===== src/rtl/sd_card_pkg.sv =====
// sd_card_pkg: shared encodings for the SD SPI-mode receive path
package sd_card_pkg;
    typedef enum logic [1:0] {
        MODE_R1          = 2'd0,
        MODE_DATA_RESP   = 2'd1,
        MODE_START_TOKEN = 2'd2,
        MODE_RSVD        = 2'd3
    } mode_t;

    typedef enum logic [2:0] {
        ST_OK           = 3'd0,
        ST_TIMEOUT      = 3'd1,
        ST_CRC_REJECT   = 3'd2,
        ST_WRITE_REJECT = 3'd3,
        ST_BAD_RESP     = 3'd4,
        ST_BUSY_TIMEOUT = 3'd5
    } status_t;

    typedef enum logic [2:0] {S_IDLE, S_HUNT, S_SHIFT, S_BUSY, S_DONE} state_t;

    localparam logic [7:0] TOK_START    = 8'hFE;
    localparam logic [2:0] DRESP_ACCEPT = 3'b010;
    localparam logic [2:0] DRESP_CRC    = 3'b101;
    localparam logic [2:0] DRESP_WRERR  = 3'b110;

    // ST_OK here means "accepted, card busy phase follows"
    function automatic status_t dresp_status(input logic [7:0] f);
        if (f[4] || !f[0]) return ST_BAD_RESP;
        return f[3:1] == DRESP_ACCEPT ? ST_OK :
               f[3:1] == DRESP_CRC    ? ST_CRC_REJECT :
               f[3:1] == DRESP_WRERR  ? ST_WRITE_REJECT : ST_BAD_RESP;
    endfunction
endpackage


===== src/rtl/sd_card_bit_window.sv =====
// sd_card_bit_window: last 8 sampled DO bits, newest in bit 0, idles at all-ones
module sd_card_bit_window (
    input  logic       i_clk,
    input  logic       i_rst_n,
    input  logic       i_en,
    input  logic       i_bit,
    output logic [7:0] o_window
);
    always_ff @(posedge i_clk) begin
        if (!i_rst_n) o_window <= 8'hFF;
        else if (i_en) o_window <= {o_window[6:0], i_bit};
    end
endmodule


===== src/rtl/sd_card_resp_rx.sv =====
// sd_card_resp_rx: decodes R1, data-response (+busy) and start-block tokens from SD DO
module sd_card_resp_rx
    import sd_card_pkg::*;
#(
    parameter int NCR_MAX  = 16,
    parameter int NAC_MAX  = 8192,
    parameter int BUSY_MAX = 1000000
) (
    input  logic       i_clk,
    input  logic       i_rst_n,
    input  logic       i_sd_DO,
    input  logic       i_bit_en,
    input  logic       i_arm,
    input  logic [1:0] i_mode,
    output logic [7:0] o_accept_register,
    output logic [7:0] o_byte,
    output logic [2:0] o_data_resp,
    output logic       o_card_busy,
    output logic       o_active,
    output logic       o_done,
    output logic [2:0] o_status
);
    localparam int NCR_W  = $clog2(NCR_MAX) + 1;
    localparam int NAC_W  = $clog2(NAC_MAX) + 1;
    localparam int BUSY_W = $clog2(BUSY_MAX) + 1;

    state_t              state;
    mode_t               mode;
    logic [NCR_W-1:0]    ncr_cnt;
    logic [NAC_W-1:0]    nac_cnt;
    logic [BUSY_W-1:0]   busy_cnt;
    logic [2:0]          bit_cnt;
    logic [7:0]          frame, frame_nxt, win_nxt;
    logic                fin, accept, err_tok;
    status_t             fin_st;

    sd_card_bit_window u_win (
        .i_clk    (i_clk),
        .i_rst_n  (i_rst_n),
        .i_en     (i_bit_en),
        .i_bit    (i_sd_DO),
        .o_window (o_accept_register)
    );

    assign win_nxt   = {o_accept_register[6:0], i_sd_DO};
    assign frame_nxt = {frame[6:0], i_sd_DO};
    assign err_tok   = win_nxt[7:4] == 4'h0 && o_accept_register == 8'hFF;
    assign accept    = mode == MODE_DATA_RESP && dresp_status(frame_nxt) == ST_OK;

    // fin marks the strobe that ends the request; fin_st is the status it reports
    always_comb begin
        fin    = 1'b0;
        fin_st = ST_OK;
        if (i_bit_en) begin
            case (state)
                S_HUNT: begin
                    if (mode == MODE_START_TOKEN) begin
                        fin    = win_nxt == TOK_START || err_tok || nac_cnt + 1'b1 == NAC_W'(NAC_MAX);
                        fin_st = win_nxt == TOK_START ? ST_OK : err_tok ? ST_BAD_RESP : ST_TIMEOUT;
                    end else begin
                        fin    = i_sd_DO && ncr_cnt + 1'b1 == NCR_W'(NCR_MAX);
                        fin_st = ST_TIMEOUT;
                    end
                end
                S_SHIFT: begin
                    fin    = bit_cnt == 3'd7 && !accept;
                    fin_st = mode == MODE_R1 ? ST_OK : dresp_status(frame_nxt);
                end
                S_BUSY: begin
                    fin    = i_sd_DO || busy_cnt + 1'b1 == BUSY_W'(BUSY_MAX);
                    fin_st = i_sd_DO ? ST_OK : ST_BUSY_TIMEOUT;
                end
                default: ;
            endcase
        end
    end

    always_ff @(posedge i_clk) begin
        if (!i_rst_n) begin
            state       <= S_IDLE;
            mode        <= MODE_R1;
            ncr_cnt     <= '0;
            nac_cnt     <= '0;
            busy_cnt    <= '0;
            bit_cnt     <= '0;
            frame       <= '0;
            o_byte      <= 8'hFF;
            o_data_resp <= '0;
            o_status    <= '0;
            o_card_busy <= 1'b0;
            o_active    <= 1'b0;
            o_done      <= 1'b0;
        end else begin
            o_done <= 1'b0;
            case (state)
                S_IDLE: if (i_arm && i_mode != MODE_RSVD) begin
                    mode     <= mode_t'(i_mode);
                    ncr_cnt  <= '0;
                    nac_cnt  <= '0;
                    busy_cnt <= '0;
                    bit_cnt  <= '0;
                    o_active <= 1'b1;
                    state    <= S_HUNT;
                end
                S_HUNT: if (i_bit_en) begin
                    if (mode == MODE_START_TOKEN) begin
                        nac_cnt <= nac_cnt == NAC_W'(NAC_MAX) ? nac_cnt : nac_cnt + 1'b1;
                        if (win_nxt == TOK_START || err_tok) o_byte <= win_nxt;
                    end else if (i_sd_DO) begin
                        ncr_cnt <= ncr_cnt == NCR_W'(NCR_MAX) ? ncr_cnt : ncr_cnt + 1'b1;
                    end else begin
                        frame   <= '0;
                        bit_cnt <= 3'd1;
                        state   <= S_SHIFT;
                    end
                end
                S_SHIFT: if (i_bit_en) begin
                    frame   <= frame_nxt;
                    bit_cnt <= bit_cnt + 1'b1;
                    if (bit_cnt == 3'd7) begin
                        o_byte <= frame_nxt;
                        if (mode == MODE_DATA_RESP) o_data_resp <= frame_nxt[3:1];
                        if (accept) begin
                            o_card_busy <= 1'b1;
                            state       <= S_BUSY;
                        end
                    end
                end
                S_BUSY: if (i_bit_en && !i_sd_DO)
                    busy_cnt <= busy_cnt == BUSY_W'(BUSY_MAX) ? busy_cnt : busy_cnt + 1'b1;
                S_DONE: state <= S_IDLE;
                default: state <= S_IDLE;
            endcase
            if (fin) begin
                state       <= S_DONE;
                o_done      <= 1'b1;
                o_active    <= 1'b0;
                o_card_busy <= 1'b0;
                o_status    <= fin_st;
            end
        end
    end
endmodule


===== config.mk =====
export PLATFORM = asap7
export DESIGN_NAME = sd_card_resp_rx
export DESIGN_NICKNAME = d
export VERILOG_FILES = /design/src/rtl/sd_card_pkg.sv /design/src/rtl/sd_card_bit_window.sv /design/src/rtl/sd_card_resp_rx.sv
export SDC_FILE = /design/constraint.sdc
export NUM_CORES = 1
export LEC_CHECK = 0
export ABC_AREA = 0
export BUFFER_PORTS_ARGS = -buffer_cell BUFx2_ASAP7_75t_R
export CAP_MARGIN = 20
export CORE_UTILIZATION = 34
export CORNER = BC
export DETAILED_ROUTE_END_ITERATION = 7
export PLACE_DENSITY_LB_ADDON = 0.05
export SYNTH_ARGS = -nofsm -noshare
export SYNTH_HDL_FRONTEND = slang
export SYNTH_SLANG_ARGS = --single-unit

===== constraint.sdc =====
# times in ps, capacitances in fF
create_clock -name i_clk -period 675 [get_ports i_clk]
set_clock_uncertainty 10 [all_clocks]
set_input_delay 33.75 -clock i_clk [delete_from_list [all_inputs] [get_ports i_clk]]
set_output_delay 33.75 -clock i_clk [all_outputs]
set_load 2 [all_outputs]

==> impl_metrics.yaml, run 1 <==
route:
  finalWirelength_mm: 1.30
  ant_nets: 0
  viasPerCell: 6.92
  dr.pass1.iters: 4
  wire_per_inst_um: 2.02
  via_count: 4466
  drtIter0Drc: 62
  drc: 0
critical_path:
  critPathRequiredTime_ps: 712
  cp.arrival_ps: 338
  cp-end-kind: "flip-flop"
  criticalPathCategory: "flip-flop to flip-flop"
  worstPathMaxFanout: 9
  start_kind: "flip-flop"
grt:
  use_m2_pct: 17.2
  busiest_layer: "M2"
  grtUsagem3_pct: 11.7
  track_usage_pct: 6.65
  grt_overflow_total: 0
  grt_pass1_wl_mm: 2.10
  grt_pass1_vias: 4281
  grt_max_degree: 40
  gr-usage-m4_pct: 1.61
power:
  p_leak_nw: 44.8
  power.density_nw_per_um2: 7350
  ir_worst_vdd_mv: 1.36
synth:
  ys_ff_latch: 80
  ys_async_sr_fraction_pct: 0
  synth_warnings: 1
  yosysUniqueCellTypes: 34
  postSynthAreaPerCell_um2: 0.124
  synth_nets: 528
  syn_inst: 521
  ys_seq_area_share_pct: 36.0
  ys.flop_type: "DFFHQNx1"
  netlist_area_um2: 64.8
layout:
  fin_cells: 645
  nets: 547
  layout_commonest_cell: "DFFHQNx1"
  multiInputGateArea_um2: 36.5
  final_cell_mix: "DFFHQNx1, INVx1, NAND2x1, AO21x1, BUFx2"
  register_area_um2: 23.3
  syn2layout_area_growth_pct: 8.62
  layout-drive-gt1-share_pct: 28.8
  fillerInstances: 935
  n_antenna_cell: 0
timing:
  tightest_slew_ps: 128
  worst_slack_ps: 374
  hold_violations: 0
  max-slew-margin-rel_pct: 60.0
  whs_ps: 7.86
  tns_ps: 0
  rsz0062_at_grt: "no"
  fmax_mhz: 3320
  fin_crit_sh_pct: 44.6
  finalCriticalPeriod_ps: 301
  drv_slew: 0
  setup-violations-final: 0
clocking:
  cts_tree: "done"
  cts_max_level: 3
  ctsResizeCount: 0
  numClockSinks: 80
  clkLatencyLatePin_ps: 49
  cts-buffers-inserted: 9
  clockBufferDepth: 2
  post-cts-setup-buffer-count: 0
  clockRootBuffer: "BUFx4"
  path_clk_slew_ps: 22
run_status:
  status: "finished clean"
flow_run:
  max-cap-violations: 0
die:
  io_pins: 32
  die_w_um: 15.8
  dieArea_um2: 250
  die_y_um: 15.8
  initial_core_util_pct: 34.9
  coreArea_um2: 186
  rows: 50
placed_design:
  io_buffer_count: 31
  place_hpwl_um: 935
  place_inst: 627
  place_congestion: 0.540
  post-place-ws_ps: 339
worst_hold_path:
  min_path_type: "primary input to flip-flop"
## routing by layer
layer | vias to the layer above | routed length (um) | part of all wire [%]
M5 | 0 | 36 | 2.8
M3 | 131 | 559 | 43
M2 | 2461 | 644 | 49
M4 | 32 | 62 | 4.8
M1 | 1842 | - | -
M6 | 0 | 0 | 0
M7 | - | 0 | 0
## critical path, cell delays in order, from the launching register on
cell and delay (ps):
DFFHQNx1 50, OR4x1 50, OR2x6 27, OR5x1 36
AOI221x1 12, AND5x1 29, OA21x2 20, OAI21x1 23
OA211x2 39
## registers in the layout (all words and copies together) (netlist names), 5 cells and up
register	flops
busy_cnt	21
nac_cnt	14
o_byte	8
u_win.o_window	8
frame	7
ncr_cnt	5
## where the power goes
part / internal (W) / switching [W]
registers: 0.000198 / 0.00000997
logic: 0.0000582 / 0.0000917
clock network: 0.0000880 / 0.0000713
total: 0.000344 / 0.000173
## area by class of cell
| class | count | area share [%] |
|---|---|---|
| sequential | 80 | 33.1 |
| inverter | 63 | 3.92 |
| timing repair buffer | 34 | 3.54 |
| multi-input combinational | 352 | 51.8 |
| clock inverter | 3 | 0.414 |
| tap | 100 | 4.14 |
| clock buffer | 13 | 3.05 |
## repair_timing
action | CTS | global route
hold buffers | 2 | 0
endpoints found under the hold margin | 2 | 0
endpoints found under the setup margin | 0 | 0
## cells in the mapped netlist, drive strengths merged (2+ instances only)
cell type / number / share of area, %
OR2: 11 / 1.6
OAI21: 14 / 2.5
DFFHQN: 80 / 36
AND2: 31 / 4.2
OR5: 4 / 0.72
OR3: 28 / 3.8
XOR2: 8 / 2.0
AND5: 8 / 1.4
OA21: 30 / 4.7
AO21: 33 / 4.5
NAND2: 39 / 5.3
OA211: 19 / 3.4
AND3: 30 / 4.1
INV: 63 / 4.3
XNOR2: 4 / 0.99
OR4: 19 / 3.0
AND4: 11 / 1.7
BUF: 26 / 3.5
AO31: 2 / 0.72
AOI211: 15 / 4.1
AOI21: 9 / 1.6
NOR3: 2 / 0.50
NOR2: 29 / 3.9
## cells by family (layout without fill, tap and decap cells)
| logic type | after synthesis | count (layout) | share of synthesized area (%) |
|---|---|---|---|
| buffers and inverters | 89 | 113 | 7.74 |
| DFF | 80 | 80 | 36.0 |
| and+or+nand+nor | 213 | 213 | 30.5 |
| xor gates and xnor gates | 12 | 12 | 2.97 |
| AOI/OAI and AO/OA | 127 | 127 | 22.8 |
## stage by stage
stage | power (W) | util [%] | area (um2)
3_3_place_gp | 0.000366 | 36.5 | 67.8
2_1_floorplan | 0.000349 | - | 64.8
6_report | 0.000517 | 37.9 | 70.4
3_5_place_dp | 0.000366 | 36.5 | 67.8
4_1_cts | 0.000522 | 37.9 | 70.4
5_1_grt | 0.000536 | 37.9 | 70.4
## worst paths after layout
| kind | from | endpoint | slack, ps | depth (start not counted) |
|---|---|---|---|---|
| worst min-delay path | i_mode[0] | mode[0]$_SDFFE_PN0P_ | 8 | 3 |
| worst max-delay path | busy_cnt[4]$_SDFFE_PN0P_ | o_active$_SDFFE_PP0P_ | 374 | 8 |
| worst min register to register | o_status[0]$_SDFFE_PN0P_ | o_status[0]$_SDFFE_PN0P_ | 32 | 1 |
| worst max register to register | busy_cnt[4]$_SDFFE_PN0P_ | o_active$_SDFFE_PP0P_ | 374 | 8 |
(Power assumes the default switching activity.)
==> inputs of run 2 (changes only) <==
==> constraint.sdc (replaced) <==
# times in ps, capacitances in fF
create_clock -name i_clk -period 260 [get_ports i_clk]
set_clock_uncertainty 10 [all_clocks]
set_input_delay 13 -clock i_clk [delete_from_list [all_inputs] [get_ports i_clk]]
set_output_delay 13 -clock i_clk [all_outputs]
set_load 2 [all_outputs]
==> impl_metrics.yaml, run 2 (synthesis gave the netlist of run 1 again) <==
route:
  dr.pass1.iters: 3
  via_count: 4869
  finalWirelength_mm: 1.44
  drc: 0
  ant_nets: 0
  drtIter0Drc: 85
  wire_per_inst_um: 1.99
  viasPerCell: 6.73
layout:
  top_register: "busy_cnt"
  layout_commonest_cell: "DFFHQNx1"
  finish.utilization_pct: 41.6
  n_antenna_cell: 0
  nets: 625
  largest_reg_flops: 21
  fillerInstances: 988
  layout-drive-gt1-share_pct: 38.5
  syn2layout_area_growth_pct: 19.4
  final_cell_mix: "DFFHQNx1, INVx1, BUFx3, BUFx2, NAND2x1"
  largestRegisters: "busy_cnt (21), nac_cnt (14)"
run_status:
  violations: "setup timing"
  status: "finished with violations"
clocking:
  clockBufferDepth: 2
  path_clk_slew_ps: 19
  cts-buffers-inserted: 9
  numClockSinks: 80
  cts_tree: "done"
  clockRootBuffer: "BUFx4"
  clkLatencyLatePin_ps: 49
  cts_max_level: 3
die:
  rows: 50
  initial_core_util_pct: 34.9
  io_pins: 32
  die_w_um: 15.8
  die_y_um: 15.8
  dieArea_um2: 250
  coreArea_um2: 186
timing:
  fmax_mhz: 3730
  tightest_slew_ps: 76.2
  fin_crit_sh_pct: 103
  hold_violations: 0
  drv_slew: 0
  whs_ps: 3.78
  worst_slack_ps: -7.88
  rsz0062_at_grt: "yes"
  tns_ps: -21.2
  setup-violations-final: 5
  max-slew-margin-rel_pct: 76.2
  finalCriticalPeriod_ps: 268
flow_run:
  max-cap-violations: 0
power:
  pwr-share-clk_pct: 31.1
  ir_worst_vdd_mv: 6.36
  seq_power_share_pct: 37.6
  p_leak_nw: 54.8
  power_frac_comb_pct: 31.2
  net-switching-power_w: 0.000454
  intPower_w: 0.000970
  switching_share_pct: 31.9
  power.density_nw_per_um2: 18400
grt:
  grt_max_degree: 23
  track_usage_pct: 7.11
  grt_overflow_total: 0
  grt_pass1_wl_mm: 2.25
  grt_pass1_vias: 4632
critical_path:
  cp.arrival_ps: 293
  start_kind: "flip-flop"
  cp-end-kind: "flip-flop"
  criticalPathCategory: "flip-flop to flip-flop"
  critPathRequiredTime_ps: 285
  worstPathMaxFanout: 6
placed_design:
  post-place-ws_ps: -11.1
  place_hpwl_mm: 1.06
  io_buffer_count: 31
  place_congestion: 0.537
worst_hold_path:
  min_path_type: "primary input to flip-flop"
==> run 2: stage by stage <==
stage / cells / cell area, um2 / power (W)
floorplan: 521 / 64.9 / 0.000908
global placement: 680 / 72.7 / 0.000995
detailed placement: 680 / 72.7 / 0.000995
CTS: 720 / 77.1 / 0.00143
global route: 723 / 77.4 / 0.00147
finish: 723 / 77.4 / 0.00142
==> run 2: path summary, 6_finish.rpt <==
kind | from | end | slack, ps | cells after the start
hold / removal | i_rst_n | o_card_busy$_SDFFE_PP0P_ | 4 | 3
setup reg to reg | busy_cnt[2]$_SDFFE_PN0P_ | o_status[2]$_SDFFE_PN0P_ | -8 | 9
hold reg to reg | o_status[0]$_SDFFE_PN0P_ | o_status[0]$_SDFFE_PN0P_ | 33 | 1
setup / recovery | busy_cnt[2]$_SDFFE_PN0P_ | o_status[2]$_SDFFE_PN0P_ | -8 | 9
==> run 2: layer usage <==
layer / GRT usage (%) / wire, um / vias to the layer above / share of wire (%)
M7: 0 / 0 / - / 0
M6: 0 / 0 / 0 / 0
M5: 2.07 / 32 / 0 / 2.2
M4: 1.59 / 63 / 32 / 4.4
M3: 14.5 / 705 / 143 / 49
M2: 16.3 / 635 / 2696 / 44
M1: - / - / 1998 / -
==> run 2: layout make-up <==
| type | count | area (um2) | area share (%) |
|---|---|---|---|
| clock buffers | 15 | 2.57 | 3.32 |
| clock inverters | 1 | 0.0729 | 0.0942 |
| inverters | 63 | 2.78 | 3.60 |
| multi-input cells | 352 | 36.5 | 47.2 |
| flip-flops and latches | 80 | 23.3 | 30.2 |
| well taps | 100 | 2.92 | 3.77 |
| repair buffers | 112 | 9.20 | 11.9 |
==> run 2: power groups by stage <==
stage / clock, W / combinational [W] / sequential (W)
after global placement: 0 / 0.000440 / 0.000556
after floorplan: 0 / 0.000354 / 0.000554
after global routing: 0.000465 / 0.000468 / 0.000537
after CTS: 0.000450 / 0.000447 / 0.000537
final: 0.000444 / 0.000445 / 0.000536
after detailed placement: 0 / 0.000439 / 0.000556
==> run 2: what timing repair did <==
item | CTS | global route
endpoints found under the hold margin | 17 | 3
gates resized for setup | 1 | 0
hold buffers | 21 | 1
endpoints found under the setup margin | 8 | 8
cloned | 0 | 0
pin swaps | 3 | 2
setup buffers | 3 | 2
==> run 2: worst max-delay path: stages (launching register included) <==
cell	delay, ps
DFFHQNx1	40
OR4x2	43
OR2x6	23
OR5x1	33
AOI221x1	13
AND5x1	29
OA21x2	22
OAI21x1	11
BUFx3	19
AOI211x1	11
==> inputs of run 3 (changes only) <==
==> constraint.sdc (replaced) <==
# times in ps, capacitances in fF
create_clock -name i_clk -period 250 [get_ports i_clk]
set_clock_uncertainty 10 [all_clocks]
set_input_delay 12.5 -clock i_clk [delete_from_list [all_inputs] [get_ports i_clk]]
set_output_delay 12.5 -clock i_clk [all_outputs]
set_load 2 [all_outputs]
==> impl_metrics.yaml, run 3 (synthesis gave the netlist of run 1 again) <==
die:
  die_y_um: 15.8
  dieArea_um2: 250
  rows: 50
  io_pins: 32
  die_w_um: 15.8
  initial_core_util_pct: 34.9
  coreArea_um2: 186
route:
  ant_nets: 0
  drtIter0Drc: 85
  drc: 0
  dr.pass1.iters: 4
  wire_per_inst_um: 1.98
  via_count: 4885
  wl_m4_um: 63
  wl_m2_um: 622
  m3_length_um: 726
  top_layer_used: "M5"
  finalWirelength_mm: 1.45
  viasPerCell: 6.68
layout:
  largestRegisters: "busy_cnt (21), nac_cnt (14)"
  largest_reg_flops: 21
  layout-drive-gt1-share_pct: 39.8
  n_antenna_cell: 0
  fillerInstances: 966
  final_cell_mix: "DFFHQNx1, BUFx3, INVx1, BUFx2, NAND2x1"
  top_register: "busy_cnt"
  layout_commonest_cell: "DFFHQNx1"
  multiInputGateArea_um2: 36.8
  nets: 633
  finish.utilization_pct: 41.7
  register_area_um2: 23.4
  fin_cells: 731
  final_area_um2: 77.6
  syn2layout_area_growth_pct: 19.8
grt:
  grt_pass1_wl_mm: 2.31
  grt_pass1_vias: 4635
  track_usage_pct: 7.31
  grt_overflow_total: 0
  grt_max_degree: 31
flow_run:
  max-cap-violations: 0
worst_hold_path:
  min_path_type: "primary input to flip-flop"
  min_from: "i_arm"
  whs_path_depth: 5
  worstHoldEndpoint: "state[1]$_SDFFE_PP0P_"
timing:
  worst_slack_ps: -17.9
  finalCriticalPeriod_ps: 268
  rsz0062_at_grt: "yes"
  drv_slew: 0
  tightest_slew_ps: 81.8
  setup-violations-final: 9
  fmax_mhz: 3730
  fin_crit_sh_pct: 107
  max-slew-margin-rel_pct: 74.4
  whs_ps: 4.52
  hold_violations: 0
run_status:
  status: "finished with violations"
  violations: "setup timing"
placed_design:
  place_inst: 699
  place_hpwl_mm: 1.08
  place_area_um2: 74.5
  io_buffer_count: 31
  place_congestion: 0.525
  post-place-ws_ps: -20.7
critical_path:
  critPathRequiredTime_ps: 280
  worstPathMaxFanout: 6
  criticalPathCategory: "flip-flop to flip-flop"
  reg2regPathDepth: 10
  start_kind: "flip-flop"
  reg2reg_slack_ps: -18
  cp.arrival_ps: 298
  r2r_start: "busy_cnt[2]$_SDFFE_PN0P_"
  cp-end-kind: "flip-flop"
  timing.rr.end: "o_card_busy$_SDFFE_PP0P_"
clocking:
  numClockSinks: 80
  cts_max_level: 3
  path_clk_slew_ps: 20
  cts_tree: "done"
  clkLatencyLatePin_ps: 49
  clockRootBuffer: "BUFx4"
  cts-buffers-inserted: 9
  clockBufferDepth: 2
power:
  ir_worst_vdd_mv: 3.91
  power.density_nw_per_um2: 17300
  p_leak_nw: 55.3
[run 3: cell types whose count changed in the layout (fill, tap and decap cells not counted), sizes merged]
cell	change
BUF	+5
INV	+3
[run 3: critical path: stages (launching register included)]
cell and delay, ps:
DFFHQNx1 40, OR4x1 34, BUFx6f 19, OR4x1 33, OR2x2 21, AND3x1 12
AND5x1 16, OA21x2 19, OAI21x1 19, BUFx3 18, AND3x1 17
[run 3: power by group]
group	total, W	switching [W]	leakage, nW	internal (W)
Combinational	0.000464	0.000264	41.4	0.000200
Sequential	0.000562	0.0000264	12.7	0.000536
Clock	0.000320	0.000183	1.27	0.000137
Total	0.00135	0.000473	55.3	0.000872
[run 3: per-stage QoR]
stage	setup TNS [ps]	total power, W
after CTS	-88.1	0.00136
after global placement	-111	0.00104
after detailed placement	-133	0.00104
final	-105	0.00135
after floorplan	-126	0.000946
after global routing	-153	0.00139
[run 3: final cells by class]
cell class,count,area share [%]
Multi-Input combinational cell,352,47.4
Sequential cell,80,30.1
Timing Repair Buffer,120,13.0
Tap cell,100,3.76
Inverter,63,3.59
Clock buffer,12,1.73
Clock inverter,4,0.413
[run 3: what timing repair did]
action / in CTS / in global routing
resized for setup: 0 / 1
hold buffers: 10 / 0
setup buffers: 4 / 3
pin swaps: 8 / 5
setup endpoints to repair: 9 / 10
endpoints found under the hold margin: 18 / 0
[run 3: metal layers]
layer / global-route usage [%] / vias to the layer above
M1: - / 2013
M2: 16.7 / 2693
M3: 15.0 / 148
M4: 1.43 / 31
M5: 2.23 / 0
M6: 0 / 0
M7: 0 / -
[run 3: how the worst max path moves through the flow]
stage / from / endpoint / slack, ps / cells after the start
detailed placement: busy_cnt[5]$_SDFFE_PN0P_ / o_status[1]$_SDFFE_PN0P_ / -21 / 11
finish: busy_cnt[2]$_SDFFE_PN0P_ / o_card_busy$_SDFFE_PP0P_ / -18 / 10
global route: busy_cnt[4]$_SDFFE_PN0P_ / o_status[2]$_SDFFE_PN0P_ / -23 / 10
floorplan: busy_cnt[4]$_SDFFE_PN0P_ / o_active$_SDFFE_PP0P_ / -27 / 9
global placement: busy_cnt[5]$_SDFFE_PN0P_ / o_status[1]$_SDFFE_PN0P_ / -18 / 11
CTS: busy_cnt[2]$_SDFFE_PN0P_ / o_card_busy$_SDFFE_PP0P_ / -16 / 11
